`config.mk`:
```
export PLATFORM = ihp-sg13g2
export DESIGN_NAME = index_decoder_scoreboard
export DESIGN_NICKNAME = d
export VERILOG_FILES = /design/src/rtl/scoreboard_pkg.sv /design/src/rtl/index_decoder.sv /design/src/rtl/index_decoder_scoreboard.sv
export SDC_FILE = /design/constraint.sdc
export NUM_CORES = 1
export LEC_CHECK = 0
export BUFFER_PORTS_ARGS = -buffer_cell sg13g2_buf_1
export CORE_MARGIN = 22
export CORE_UTILIZATION = 50
export CTS_CLUSTER_SIZE = 6
export DETAILED_ROUTE_END_ITERATION = 6
export PLACE_DENSITY = 0.81
export SYNTH_ARGS = -nofsm -noshare
export SYNTH_HDL_FRONTEND = slang
export SYNTH_SLANG_ARGS = --single-unit
```
`constraint.sdc`:
```
create_clock -name clk_i -period 3.7 [get_ports clk_i]
set_input_delay 0.74 -clock clk_i [delete_from_list [all_inputs] [get_ports clk_i]]
set_output_delay 0.74 -clock clk_i [all_outputs]
set_load 0.1 [all_outputs]
```
`src/rtl/scoreboard_pkg.sv`:
```
// Shared constants and types for the index decoder scoreboard.
//
// N      - number of pending-bitmap entries (2..16)
// IDX_W  - width of an entry index
// CNT_W  - width of a population count covering 0..N
//
// The optional duplicate-operation checker in the top module is enabled
// by defining SCOREBOARD_DUP_CHK_EN.
package scoreboard_pkg;

    localparam int N     = 16;
    localparam int IDX_W = $clog2(N);
    localparam int CNT_W = $clog2(N + 1);

    typedef logic [N-1:0]     bitmap_t;
    typedef logic [IDX_W-1:0] idx_t;
    typedef logic [CNT_W-1:0] cnt_t;

endpackage

```
`src/rtl/index_decoder.sv`:
```
// Combinational index-to-one-hot decoder.
//
// Ports:
//   idx    - index to decode
//   valid  - request qualifier; low forces an all-zero output
//   onehot - 1 << idx when valid and idx < N, otherwise all zeros
//
// Indices at or beyond N decode to zero, so an out-of-range request
// behaves exactly like no request at all.
module index_decoder #(
    parameter int N     = 16,
    parameter int IDX_W = $clog2(N)
) (
    input  logic [IDX_W-1:0] idx,
    input  logic             valid,
    output logic [N-1:0]     onehot
);

    always_comb begin
        onehot = '0;
        for (int i = 0; i < N; i++) begin
            onehot[i] = valid && (idx == IDX_W'(i));
        end
    end

endmodule

```
`src/rtl/index_decoder_scoreboard.sv`:
```
// Pending-request scoreboard: decodes set/clear index requests into a
// registered N-bit pending bitmap that feeds a priority encoder.
//
// Ports:
//   clk_i        - clock, all state updates on the rising edge
//   rst_i        - synchronous active-high reset, overrides any request
//   set_valid_i  - set request qualifier
//   set_idx_i    - index of the bit to set
//   clr_valid_i  - clear request qualifier
//   clr_idx_i    - index of the bit to clear
//   onehot_o     - one-cycle registered decode of the last accepted set
//   bitmap_o     - registered pending bitmap
//   count_o      - number of bits set in bitmap_o
//   empty_o      - bitmap_o is all zeros
//   full_o       - bitmap_o is all ones
//   err_o        - duplicate-operation pulse (only with the checker)
//
// Build option: define SCOREBOARD_DUP_CHK_EN to enable the duplicate
// set/clear checker driving err_o. When undefined err_o is tied low.
module index_decoder_scoreboard #(
    parameter int N     = scoreboard_pkg::N,
    parameter int IDX_W = $clog2(N),
    parameter int CNT_W = $clog2(N + 1)
) (
    input  logic             clk_i,
    input  logic             rst_i,
    input  logic             set_valid_i,
    input  logic [IDX_W-1:0] set_idx_i,
    input  logic             clr_valid_i,
    input  logic [IDX_W-1:0] clr_idx_i,
    output logic [N-1:0]     onehot_o,
    output logic [N-1:0]     bitmap_o,
    output logic [CNT_W-1:0] count_o,
    output logic             empty_o,
    output logic             full_o,
    output logic             err_o
);

    logic [N-1:0]     dec_set;
    logic [N-1:0]     dec_clr;
    logic [N-1:0]     bitmap_q;
    logic [N-1:0]     bitmap_next;
    logic [N-1:0]     onehot_q;
    logic [CNT_W-1:0] count_q;
    logic [CNT_W-1:0] count_next;
    logic             empty_q;
    logic             full_q;

    index_decoder #(
        .N     (N),
        .IDX_W (IDX_W)
    ) u_set_dec (
        .idx    (set_idx_i),
        .valid  (set_valid_i),
        .onehot (dec_set)
    );

    index_decoder #(
        .N     (N),
        .IDX_W (IDX_W)
    ) u_clr_dec (
        .idx    (clr_idx_i),
        .valid  (clr_valid_i),
        .onehot (dec_clr)
    );

    // Clear is applied first so a same-index set+clear leaves the bit set.
    assign bitmap_next = (bitmap_q & ~dec_clr) | dec_set;

    // Count is taken from the next bitmap so it stays exact when a set and
    // a clear land in the same cycle.
    always_comb begin
        count_next = '0;
        for (int i = 0; i < N; i++) begin
            count_next = count_next + CNT_W'(bitmap_next[i]);
        end
    end

    always_ff @(posedge clk_i) begin
        if (rst_i) begin
            bitmap_q <= '0;
            onehot_q <= '0;
            count_q  <= '0;
            empty_q  <= 1'b1;
            full_q   <= 1'b0;
        end else begin
            bitmap_q <= bitmap_next;
            onehot_q <= dec_set;
            count_q  <= count_next;
            empty_q  <= (bitmap_next == '0);
            full_q   <= (bitmap_next == '1);
        end
    end

`ifdef SCOREBOARD_DUP_CHK_EN
    logic set_dup;
    logic clr_dup;
    logic err_q;

    // Judged against the bitmap before update. A clear paired with a set of
    // the same index is never a duplicate by itself; only the set can be.
    assign set_dup = |(dec_set & bitmap_q);
    assign clr_dup = |(dec_clr & ~bitmap_q & ~dec_set);

    always_ff @(posedge clk_i) begin
        if (rst_i) begin
            err_q <= 1'b0;
        end else begin
            err_q <= set_dup | clr_dup;
        end
    end

    assign err_o = err_q;
`else
    assign err_o = 1'b0;
`endif

    assign bitmap_o = bitmap_q;
    assign onehot_o = onehot_q;
    assign count_o  = count_q;
    assign empty_o  = empty_q;
    assign full_o   = full_q;

endmodule

```
==> impl_summary.md, run 1 <==
Setup path
STA puts the critical path data required time at roughly 3.8 ns. Along the worst path, the maximum fanout reaches 8. The startpoint type of the worst setup path is a primary input. The arrival time at the worst endpoint is about 3.3 ns. The setup path with the least slack is of type in -> reg. The worst setup path is captured at a register.

STA
Across all hold checks on the routed design, the worst slack comes to 0.4081 ns. The tightest slew margin relative to the limit is between 80% and 90%. The final-report hold violation count came to 0. The count of endpoints failing setup in the final report is 0. The top achievable clock speed is between 300 and 400 MHz. The number of slew-limit violations in the final report is 0.

The setup skew after layout is between 0.005 and 0.006 ns. The slew at the pin with the worst max-slew slack is 0.4311 ns. Setup repair after global routing left no endpoint under its margin. For the finished layout, the period the worst path requires is between 3 and 4 ns. The final critical-path share of the clock period is around 86%. The number of max-fanout violations in the final report is 0. The final-layout setup total negative slack is 0 ns.

Placement
The placed cell area is between 5000 and 6000 um2. The total placed cells including tap cells is 399. In this run the tool buffered the top-level ports with 50 buffer cells. Routability-driven placement finished with a final weighted congestion of roughly 0.51.

The detailed placer's ending HPWL is 7974 um.

Clocking
The hold-fix buffer count after cts is 0. The number of setup buffers added after CTS is 0. The TritonCTS buffer count is 9.

The clock tree root buffer cell is buf_4. The clock-pin slew on the worst setup and hold paths is 0.04 ns. CTS built an H-tree with a depth of 3.

The post-CTS resize count is 0. The number of clock sinks is 38. The worst-skew pair later-pin latency is 0.23 ns. The CTS tree is built. The clock passes through at most 2 buffers.

Worst hold path
The kind of path behind the tightest hold check is reg -> reg.

Drt
In this run the remaining antenna-violating nets after routing total 0. The final routed DRC violation total is 0. For this block, the routed nets add up to between 9000 and 10000 um of wire. The violation count after the first detailed-route iteration is roughly 210. Detailed routing inserted a total of 2550 vias. The first-pass detailed-route iteration total is 4. In the routed layout, each cell is associated on average with a via count of ~6.2.

The routed length per instance is 23.84 um.

Global routing
The first global-routing pass estimated between 10000 and 15000 um of wire. In the global route stage, overall resource usage came out at 6.820%. The number of antenna violations at the first check in global routing is 0. The total overflow left after global routing is 0. The via count of the first global-routing pass came to 2389. Entering global routing, the biggest net connects 9 pins.

Yosys
The share of synthesized area in the top cell type comes to 40.19%. The cell type with the largest total area after synthesis is dfrbpq_1. After synthesis, the most frequently instantiated cells are dfrbpq_1, nor2_1, nand2_1. The flip-flop and latch count after synthesis is 38. In the synthesized netlist the dominant register cell turns out to be dfrbpq_1. The number of distinct library cell variants in the gate-level netlist after synthesis is 32. Counting every instance in the synthesized netlist gives between 300 and 400. Summing the areas of all and, or, nand and nor instances in the mapped netlist gives ~36% of the synthesized area. Of the total synthesized cell area, the portion taken by XOR and XNOR cells is just over 4%.

The synthesized netlist devotes 15.74% of its cell area to compound gates. In this run the mean area of a mapped cell was 14.48 um2. The share of the Yosys chip area taken by registers is 40.19%.

The share of cell area taken by muxes after synthesis is 0%. For this run, the number of Yosys warnings is 1. In the post-synthesis netlist, the cell with the most instances is dfrbpq_1. The main combinational cell family by area after synthesis is simple AND/OR/NAND/NOR gates.

The post-synthesis instance area is about 4600 um2. By area the synthesized netlist is led by dfrbpq_1, nor2_1, o21ai_1.

Die
The die area is a little under 20000 um2. The core region is about 9000 um2. The die boundary width is 140.3 um. Once the floorplan was initialized, standard cells occupied between 50% and 60% of the core. The number of tap instances is 0. The number of top-level design ports is 52.

The placement row count is 25. The die extent in y is between 100 and 150 um.

Finish
The share of final-layout standard cells stronger than drive strength 1 is approximately 3.4%. The area added between synthesis and finish is 15.00%. After the flow finishes, the layout carries non-filler instances totaling just over 400.

The number of antenna diodes in the final layout is 0. Fill cells in the final layout number 520. After routing the design area is between 5000 and 6000 um2.

The number of nets at the end of the flow is roughly 420.

Pwr
The leakage power total is ~250 nW. The net switching component of the power is between 0.2 and 0.25 mW. Per report_power, the combinational group accounts for around 17% of the total. The clock network fraction of total power is approximately 20%.

The internal power component is roughly 0.7 mW. The worst-case vdd ir drop is between 0.001 and 0.0015 V. The share of total power consumed by net switching is between 20% and 30%.

Dividing total power by cell area gives a power density of roughly 170 nW/um2. The sequential cell fraction of total power is about 63%.

Flow run
The total of max-cap violations is 0.

Outcome
The flow ran to the end, and the final reports show no timing, DRC or antenna violations.
critical path: stages:
cell	delay, ns
buf_1	0.11
nand3b_1	0.27
o21ai_1	0.26
a221oi_1	0.15
o21ai_1	0.28
a21o_1	0.19
a21o_2	0.12
buf_1	0.15
a21o_1	0.14
and4_1	0.23
a221oi_1	0.13
nor4_2	0.21
nand2_1	0.09
nor4_1	0.18
area by class of cell:
class	instances	area, um2	share of cell area [%]
Multi-Input combinational cell	257	2575	48.33
Sequential cell	38	1862	34.95
Timing Repair Buffer	62	450.0	8.447
Tie cell	39	283.0	5.313
Clock buffer	9	130.6	2.452
Inverter	3	16.33	0.3065
Clock inverter	2	10.89	0.2044
state kept, by name, indices dropped and copies added (netlist names):
register  count
empty_o       1
bitmap_o     16
onehot_o     16
count_o       5
layer usage:
layer | routed length, um | global-route usage (%)
Metal3 | 4421 | 10.55
Metal5 | 0 | 0
Metal4 | 580 | 0.1437
Metal2 | 4771 | 17.48
power groups by stage:
stage	Clock (mW)	Combinational, mW	Sequential, mW
3_5_place_dp	0	0.155	0.577
4_1_cts	0.192	0.155	0.570
2_1_floorplan	0	0.0890	0.614
6_report	0.184	0.157	0.571
3_3_place_gp	0	0.152	0.577
5_1_grt	0.204	0.169	0.571
through the flow:
step,total power [mW],util (%),setup slack [ns]
4_1_cts,0.9172,58.72,0.5942
3_3_place_gp,0.7297,57.16,0.4777
2_1_floorplan,0.7034,-,0.8775
6_report,0.9115,58.72,0.5160
5_1_grt,0.9434,58.72,0.3784
3_5_place_dp,0.7319,57.16,0.3767
path summary, 6_finish.rpt:
check             slack [ns]         start  cells after the start           end
setup / recovery        0.52  clr_idx_i[1]                     14    count_o[4]
hold / removal          0.41  bitmap_o[13]                      2  bitmap_o[13]
setup reg to reg        1.38   bitmap_o[5]                     12    count_o[4]
hold reg to reg         0.41  bitmap_o[13]                      2  bitmap_o[13]
cell usage in the layout (no fill, tap or decap), types with 2 or more instances in the layout:
master / count
a221oi_1: 11
buf_1: 62
or2_1: 6
or4_1: 2
nor3_1: 17
or3_1: 6
and4_1: 7
nand3_1: 14
a21oi_1: 14
o21ai_1: 24
nor2b_1: 9
and3_1: 5
nor2_1: 33
nand3b_1: 5
nand2b_1: 19
a21o_1: 8
xor2_1: 3
nor4_1: 4
and2_1: 8
nor4_2: 3
tiehi: 38
inv_1: 5
a22oi_1: 10
xnor2_1: 10
dfrbpq_1: 38
nand4_1: 9
buf_4: 9
nand2_1: 28
logic make-up after synthesis:
| kind of cell | after synthesis |
|---|---|
| compound gates | 68 |
| xor+xnor | 13 |
| buf+inv | 23 |
| flops | 38 |
| other cells | 2 |
| simple gates | 176 |
No activity file was read; power rests on OpenSTA's default activity.
==> run 2, diff against run 1 <==
--- a/config.mk
+++ b/config.mk
@@ -6,6 +6,7 @@
 export NUM_CORES = 1
 export LEC_CHECK = 0
 export BUFFER_PORTS_ARGS = -buffer_cell sg13g2_buf_1
+export CORE_ASPECT_RATIO = 1.5
 export CORE_MARGIN = 22
 export CORE_UTILIZATION = 50
 export CTS_CLUSTER_SIZE = 6
==> run 2 against run 1 <==
Net effect: critical path depth did not move; power up 0.38%; design area up 0.14%; count of clock-buffer cells in the layout unchanged; largest power group unchanged; flip-flop and latch count is the same; via count is 5.3% higher; non-clock buffer count grew 1; clock skew rose by 0.0026 ns; sequential power is essentially flat.
==> impl_summary.md, run 2 (same netlist as run 1, synthesis figures left out) <==
Outcome
Outcome: finished, final reports clean (unchanged).

Setup path
The launch instance of the worst register-to-register path was bitmap_o[7] (was bitmap_o[5]). The maximum fanout along the worst path is 8 (unchanged). The kind of end point of the critical path is a register (unchanged). The startpoint type of the worst setup path is a primary input (unchanged). The critical path data required time is 3.76 ns (about the same).

The cell depth of the worst flop-to-flop path is 12 (unchanged). The arrival time at the worst endpoint is 3.34 ns (was 3.25 ns). The worst setup slack for register-to-register paths is 1.28 ns (was 1.38 ns). The critical setup path kind is in -> reg (unchanged). The endpoint of the lowest-slack register-to-register path was count_o[4] (unchanged).

Clocking
The TritonCTS buffer count is 9 (unchanged). The maximum level of the CTS H-tree is 3 (unchanged). The number of clock sinks is 38 (unchanged). The maximum clock path buffer count was 2 (unchanged). The post-CTS resize count is 0 (unchanged). The CTS tree is built (unchanged).

The hold-fix buffer count after cts is 0 (unchanged). The clock tree root buffer cell is buf_4 (unchanged). The clock-pin slew on the worst setup and hold paths came to 0.04 ns (about the same).

The worst-skew pair later-pin latency was 0.23 ns (about the same). The number of setup buffers added after CTS is 0 (unchanged).

Finish
The share of final-layout standard cells stronger than drive strength 1 is 3.406% (was 3.415%). The count of inserted antenna diode cells came to 0 (unchanged). The most common library cell in the layout ignoring fill and taps is buf_1 (unchanged). The count of filler cells inserted in the layout is 534 (was 520). The post-layout instance area is 5334 um2 (was 5327 um2). The number of nets at the end of the flow is 423 (was 422).

Top library cells by usage in the layout, fill and taps aside: buf_1, dfrbpq_1, tiehi (unchanged). The area added between synthesis and finish came to 15.16% (was 15.00%).

STA
The tightest slew margin relative to the limit is 82.51% (was 82.81%). The final-layout setup total negative slack is 0 ns (unchanged). The number of slew-limit violations in the final report is 0 (unchanged). The number of max-fanout violations in the final report came to 0 (unchanged). RSZ-0062 raised after global routing: false (unchanged). The time the worst path needs with I/O delays and setup was 3.278 ns (was 3.184 ns). The top achievable clock speed is 305.0 MHz (was 314.1 MHz). The slack of the critical path is 0.4215 ns (was 0.5160 ns). The count of endpoints failing setup in the final report is 0 (unchanged). The slew at the pin with the worst max-slew slack came to 0.4385 ns (was 0.4311 ns). The final critical-path share of the clock period is 88.61% (was 86.06%). The setup skew after layout is 0.008173 ns (was 0.005584 ns). The final-report hold violation count came to 0 (unchanged).

Pwr
The power density over the cells is 171.5 nW/um2 (was 171.1 nW/um2). The share of total power consumed by net switching is 23.31% (was 23.02%). The worst-case vdd ir drop was 0.001572 V (was 0.001469 V). The overall power is 0.9150 mW (was 0.9115 mW). The net switching component of the power is 0.2133 mW (was 0.2099 mW). The leakage power total was 254.7 nW (was 251.8 nW). The internal power component came to 0.7015 mW (was 0.7014 mW). The clock network fraction of total power is 20.3% (was 20.2%).

The proportion of power drawn by combinational gates was 17.4% (was 17.3%). The sequential cell fraction of total power is 62.3% (was 62.6%).

Worst hold path
The number of stages on the worst hold path came to 2 (unchanged). The kind of path behind the tightest hold check is reg -> reg (unchanged). The source of the worst hold timing path is bitmap_o[7] (was bitmap_o[13]).

The endpoint of the worst hold path is bitmap_o[7] (was bitmap_o[13]).

Global routing
The global-route usage over all layers is 7.115% (was 6.820%). The wire length of the first global-routing pass was 15630 um (was 14950 um). The global-route congestion overflow total is 0 (unchanged).

The pin count of the biggest net entering global routing is 9 (unchanged). The via count of the first global-routing pass is 2319 (was 2389). The number of antenna violations at the first check in global routing is 0 (unchanged).

Drt
The wire length on Metal3 is 3657 um (was 4421 um). The violation count after the first detailed-route iteration was 264 (was 211). The routed length per instance was 24.72 um (was 23.84 um). The aggregate routed wire length is 10160 um (was 9773 um). The residual antenna-violating net count after detailed routing is 0 (unchanged).

The wire length on Metal2 is 5656 um (was 4771 um). The first-pass detailed-route iteration total is 4 (unchanged). The per-cell via count in the routed design is 6.530 (was 6.220).

The length of routed Metal4 wiring is 826 um (was 580 um). The detailed-route via count is 2684 (was 2550). The final routed DRC violation total is 0 (unchanged).

Placement
The count of input and output buffers is 50 (unchanged). The detailed placer's ending HPWL came to 8363 um (was 7974 um). The final RePlAce weighted congestion is 0.5451 (was 0.5128). The worst setup slack after placement is 0.2793 ns (was 0.3767 ns). The placed cell area is 5193 um2 (was 5186 um2).

Die
The number of tap instances is 0 (unchanged). The placement row count is 31 (was 25). The initial core utilization is 50.52% (was 51.06%). The die area is 19840 um2 (was 19670 um2). The placeable core region came to 9168 um2 (was 9072 um2). The die extent in y is 161.9 um (was 140.3 um). The die boundary width is 122.6 um (was 140.3 um). The number of top-level design ports is 52 (unchanged).

Flow run
The total of max-cap violations is 0 (unchanged).
-- run 2: changes by cell type in the layout (fill, tap and decap cells not counted) --
cell   change
buf_1      +1
-- run 2: power by group through the flow --
stage                     combinational [mW]  clock, mW  sequential [mW]
after floorplan                       0.0890          0            0.614
after global placement                 0.155          0            0.577
after detailed placement               0.156          0            0.577
after CTS                              0.157      0.194            0.570
after global routing                   0.171      0.210            0.570
final                                  0.159      0.186            0.570
-- run 2: metrics by stage --
step / instances / hold WS (ns) / util (%)
floorplan: 357 / 0.6684 / -
global placement: 400 / 0.4034 / 56.64
detailed placement: 400 / 0.4124 / 56.64
CTS: 411 / 0.4247 / 58.18
global route: 411 / 0.4714 / 58.18
finish: 411 / 0.4163 / 58.18
-- run 2: worst max-delay path by stage --
stage / start / slack [ns] / end / depth (start not counted)
floorplan: clr_idx_i[1] / 0.88 / count_o[3] / 14
global placement: clr_idx_i[1] / 0.44 / count_o[3] / 14
detailed placement: clr_idx_i[1] / 0.28 / count_o[4] / 14
CTS: clr_idx_i[1] / 0.52 / count_o[4] / 14
global route: clr_idx_i[1] / 0.20 / count_o[4] / 14
finish: clr_idx_i[1] / 0.42 / count_o[4] / 14
-- run 2: layout make-up --
class	count	area (um2)	area share [%]
clock buffers	9	130.6	2.449
clock inverters	2	10.89	0.2041
inverters	3	16.33	0.3061
multi-input cells	257	2575	48.27
flip-flops and latches	38	1862	34.90
tie cells	39	283.0	5.306
repair buffers	63	457.2	8.571
-- run 2: metal layers --
metal	vias to the layer above	global-route usage (%)	part of all wire (%)
Metal5	-	0	0.19
Metal1	1319	-	-
Metal3	133	8.392	36
Metal2	1226	20.99	56
Metal4	6	1.084	8.1
-- run 2: worst max-delay path, stage by stage --
cell and delay [ns]:
buf_1 0.11, nand3b_1 0.27, o21ai_1 0.27, a221oi_1 0.15, o21ai_1 0.28, a21o_1 0.18, a21o_2 0.12, buf_1 0.14
a22oi_1 0.10, a221oi_1 0.29, a21oi_1 0.19, nor4_2 0.21, nand2_1 0.10, nor4_1 0.18
==> run 3, diff against run 2 <==
--- a/config.mk
+++ b/config.mk
@@ -8,10 +8,10 @@
 export BUFFER_PORTS_ARGS = -buffer_cell sg13g2_buf_1
 export CORE_ASPECT_RATIO = 1.5
 export CORE_MARGIN = 22
-export CORE_UTILIZATION = 50
+export CORE_UTILIZATION = 57
 export CTS_CLUSTER_SIZE = 6
 export DETAILED_ROUTE_END_ITERATION = 6
-export PLACE_DENSITY = 0.81
+export PLACE_DENSITY_LB_ADDON = 0.2
 export SYNTH_ARGS = -nofsm -noshare
 export SYNTH_HDL_FRONTEND = slang
 export SYNTH_SLANG_ARGS = --single-unit
==> run 3 against run 2 <==
Net effect: sequential share of layout area did not move; sequential power is essentially flat; flip-flop and latch count unchanged; first-iteration DRC count shrank 16%; maximum frequency up 0.86%; cell count stayed put; routed wire length rose by 1.7%; clock power about the same; highest routed layer is now Metal4; count of clock-buffer cells in the layout stayed put; utilization grew 8.1 points.
==> impl_summary.md, run 3 (same netlist as run 1, synthesis figures left out) <==
Placement
The count of input and output buffers is 50 (unchanged). The detailed placer's ending HPWL is 8459 um (was 8363 um). The final RePlAce weighted congestion is 0.5166 (was 0.5451).

Pwr
The worst-case vdd ir drop was 0.001721 V (was 0.001572 V). The power density over the cells is 171.6 nW/um2 (was 171.5 nW/um2). The leakage power total is 185.9 nW (was 254.7 nW).

Clocking
The number of clock sinks came to 38 (unchanged). The clock tree root buffer cell was buf_4 (unchanged). The worst-skew pair later-pin latency was 0.24 ns (was 0.23 ns).

The CTS tree is built (unchanged). The number of setup buffers added after CTS is 0 (unchanged). The clock-pin slew on the worst setup and hold paths came to 0.04 ns (about the same).

The hold-fix buffer count after cts is 0 (unchanged). The post-CTS resize count is 0 (unchanged). The maximum clock path buffer count is 2 (unchanged). The TritonCTS buffer count is 9 (unchanged). The maximum level of the CTS H-tree is 3 (unchanged).

STA
The time the worst path needs with I/O delays and setup was 3.251 ns (was 3.278 ns). The count of endpoints failing setup in the final report is 0 (unchanged). The top achievable clock speed is 307.6 MHz (was 305.0 MHz). The slew at the pin with the worst max-slew slack is 0.4310 ns (was 0.4385 ns). The final-layout setup total negative slack was 0 ns (unchanged). The final critical-path share of the clock period is 87.85% (was 88.61%).

The worst hold margin is 0.4218 ns (was 0.4163 ns). The final-report hold violation count is 0 (unchanged). The number of max-fanout violations in the final report came to 0 (unchanged). The tightest slew margin relative to the limit is 82.81% (was 82.51%).

The number of slew-limit violations in the final report is 0 (unchanged). The setup skew after layout came to 0.008457 ns (was 0.008173 ns). RSZ-0062 raised after global routing: false (unchanged).

Drt
The routed length per instance was 25.14 um (was 24.72 um). The final routed DRC violation total came to 0 (unchanged). The per-cell via count in the routed design came to 6.423 (was 6.530). The first-pass detailed-route iteration total is 4 (unchanged).

The violation count after the first detailed-route iteration is 223 (was 264). The aggregate routed wire length was 10330 um (was 10160 um). The residual antenna-violating net count after detailed routing is 0 (unchanged). The detailed-route via count was 2640 (was 2684).

Die
The number of top-level design ports is 52 (unchanged). The placement row count is 29 (was 31). The number of tap instances was 0 (unchanged). The die boundary width was 117.6 um (was 122.6 um). The die area is 18160 um2 (was 19840 um2).

The initial core utilization came to 57.54% (was 50.52%). The placeable core region is 8050 um2 (was 9168 um2). The die extent in y was 154.4 um (was 161.9 um).

Setup path
The launch instance of the worst register-to-register path is bitmap_o[7] (unchanged). The arrival time at the worst endpoint came to 3.34 ns (about the same). The critical setup path kind is in -> reg (unchanged). The startpoint type of the worst setup path is a primary input (unchanged). The kind of end point of the critical path is a register (unchanged). The critical path data required time came to 3.79 ns (was 3.76 ns). The timing startpoint of the critical path is clr_idx_i[1] (unchanged). The maximum fanout along the worst path is 8 (unchanged).

Outcome
Outcome: finished, final reports clean (unchanged).

Global routing
The global-route usage over all layers was 8.110% (was 7.115%). The pin count of the biggest net entering global routing is 9 (unchanged). The via count of the first global-routing pass is 2367 (was 2319).

The wire length of the first global-routing pass is 16020 um (was 15630 um). The number of antenna violations at the first check in global routing came to 0 (unchanged). The global-route congestion overflow total is 0 (unchanged).

Finish
Top library cells by usage in the layout, fill and taps aside: buf_1, dfrbpq_1, tiehi (unchanged). The number of nets at the end of the flow is 423 (unchanged). The utilization of the core after routing is 66.26% (was 58.18%). The most common library cell in the layout ignoring fill and taps is buf_1 (unchanged).

The area added between synthesis and finish is 15.16% (unchanged). The count of inserted antenna diode cells is 0 (unchanged). The share of final-layout standard cells stronger than drive strength 1 is 3.406% (unchanged).

Worst hold path
The source of the worst hold timing path is bitmap_o[11] (was bitmap_o[7]). The kind of path behind the tightest hold check was reg -> reg (unchanged).

Flow run
The total of max-cap violations came to 0 (unchanged).
==> run 3: cell type report <==
type                    instances  area, um2
fillers                       450       2716
flip-flops and latches         38       1862
clock inverters                 2      10.89
inverters                       3      16.33
multi-input cells             257       2575
tie cells                      39      283.0
repair buffers                 63      457.2
clock buffers                   9      130.6
==> run 3: report_power, final <==
| part | switching (mW) | internal (mW) | total, mW |
|---|---|---|---|
| logic | 0.117 | 0.0427 | 0.159 |
| registers | 0.00228 | 0.568 | 0.570 |
| clock network | 0.0947 | 0.0906 | 0.185 |
==> run 3: per-stage QoR <==
step / setup WS (ns) / cells / total power, mW / area (um2)
floorplan: 0.8775 / 357 / 0.7034 / 4901
global placement: 0.3719 / 400 / 0.7321 / 5193
detailed placement: 0.2756 / 400 / 0.7342 / 5193
CTS: 0.5038 / 411 / 0.9192 / 5334
global route: 0.2023 / 411 / 0.9527 / 5334
finish: 0.4495 / 411 / 0.9152 / 5334
==> run 3: worst paths after layout <==
kind | endpoint | slack [ns] | cells after the start
worst max-delay path | count_o[3] | 0.45 | 14
worst min-delay path | bitmap_o[11] | 0.42 | 2
worst max register to register | count_o[3] | 1.26 | 12
worst min register to register | bitmap_o[11] | 0.42 | 2
==> run 3: worst max-delay path, stage by stage <==
cell and delay, ns:
buf_1 0.11, nand3b_1 0.24, o21ai_1 0.25, a221oi_1 0.14, o21ai_1 0.28, nand3_1 0.16
nand3_1 0.11, buf_1 0.18, a22oi_1 0.11, a221oi_1 0.30, a221oi_1 0.22, nor4_2 0.22
a22oi_1 0.13, nor4_1 0.15
==> run 3: per-layer routing <==
| metal | GRT usage [%] | up-vias | share of wire [%] | wire length (um) |
|---|---|---|---|---|
| Metal5 | 0 | - | 0 | 0 |
| Metal4 | 0.2125 | 0 | 9.7 | 1001 |
| Metal3 | 9.990 | 149 | 36 | 3741 |
| Metal2 | 24.22 | 1171 | 54 | 5589 |
| Metal1 | - | 1320 | - | - |
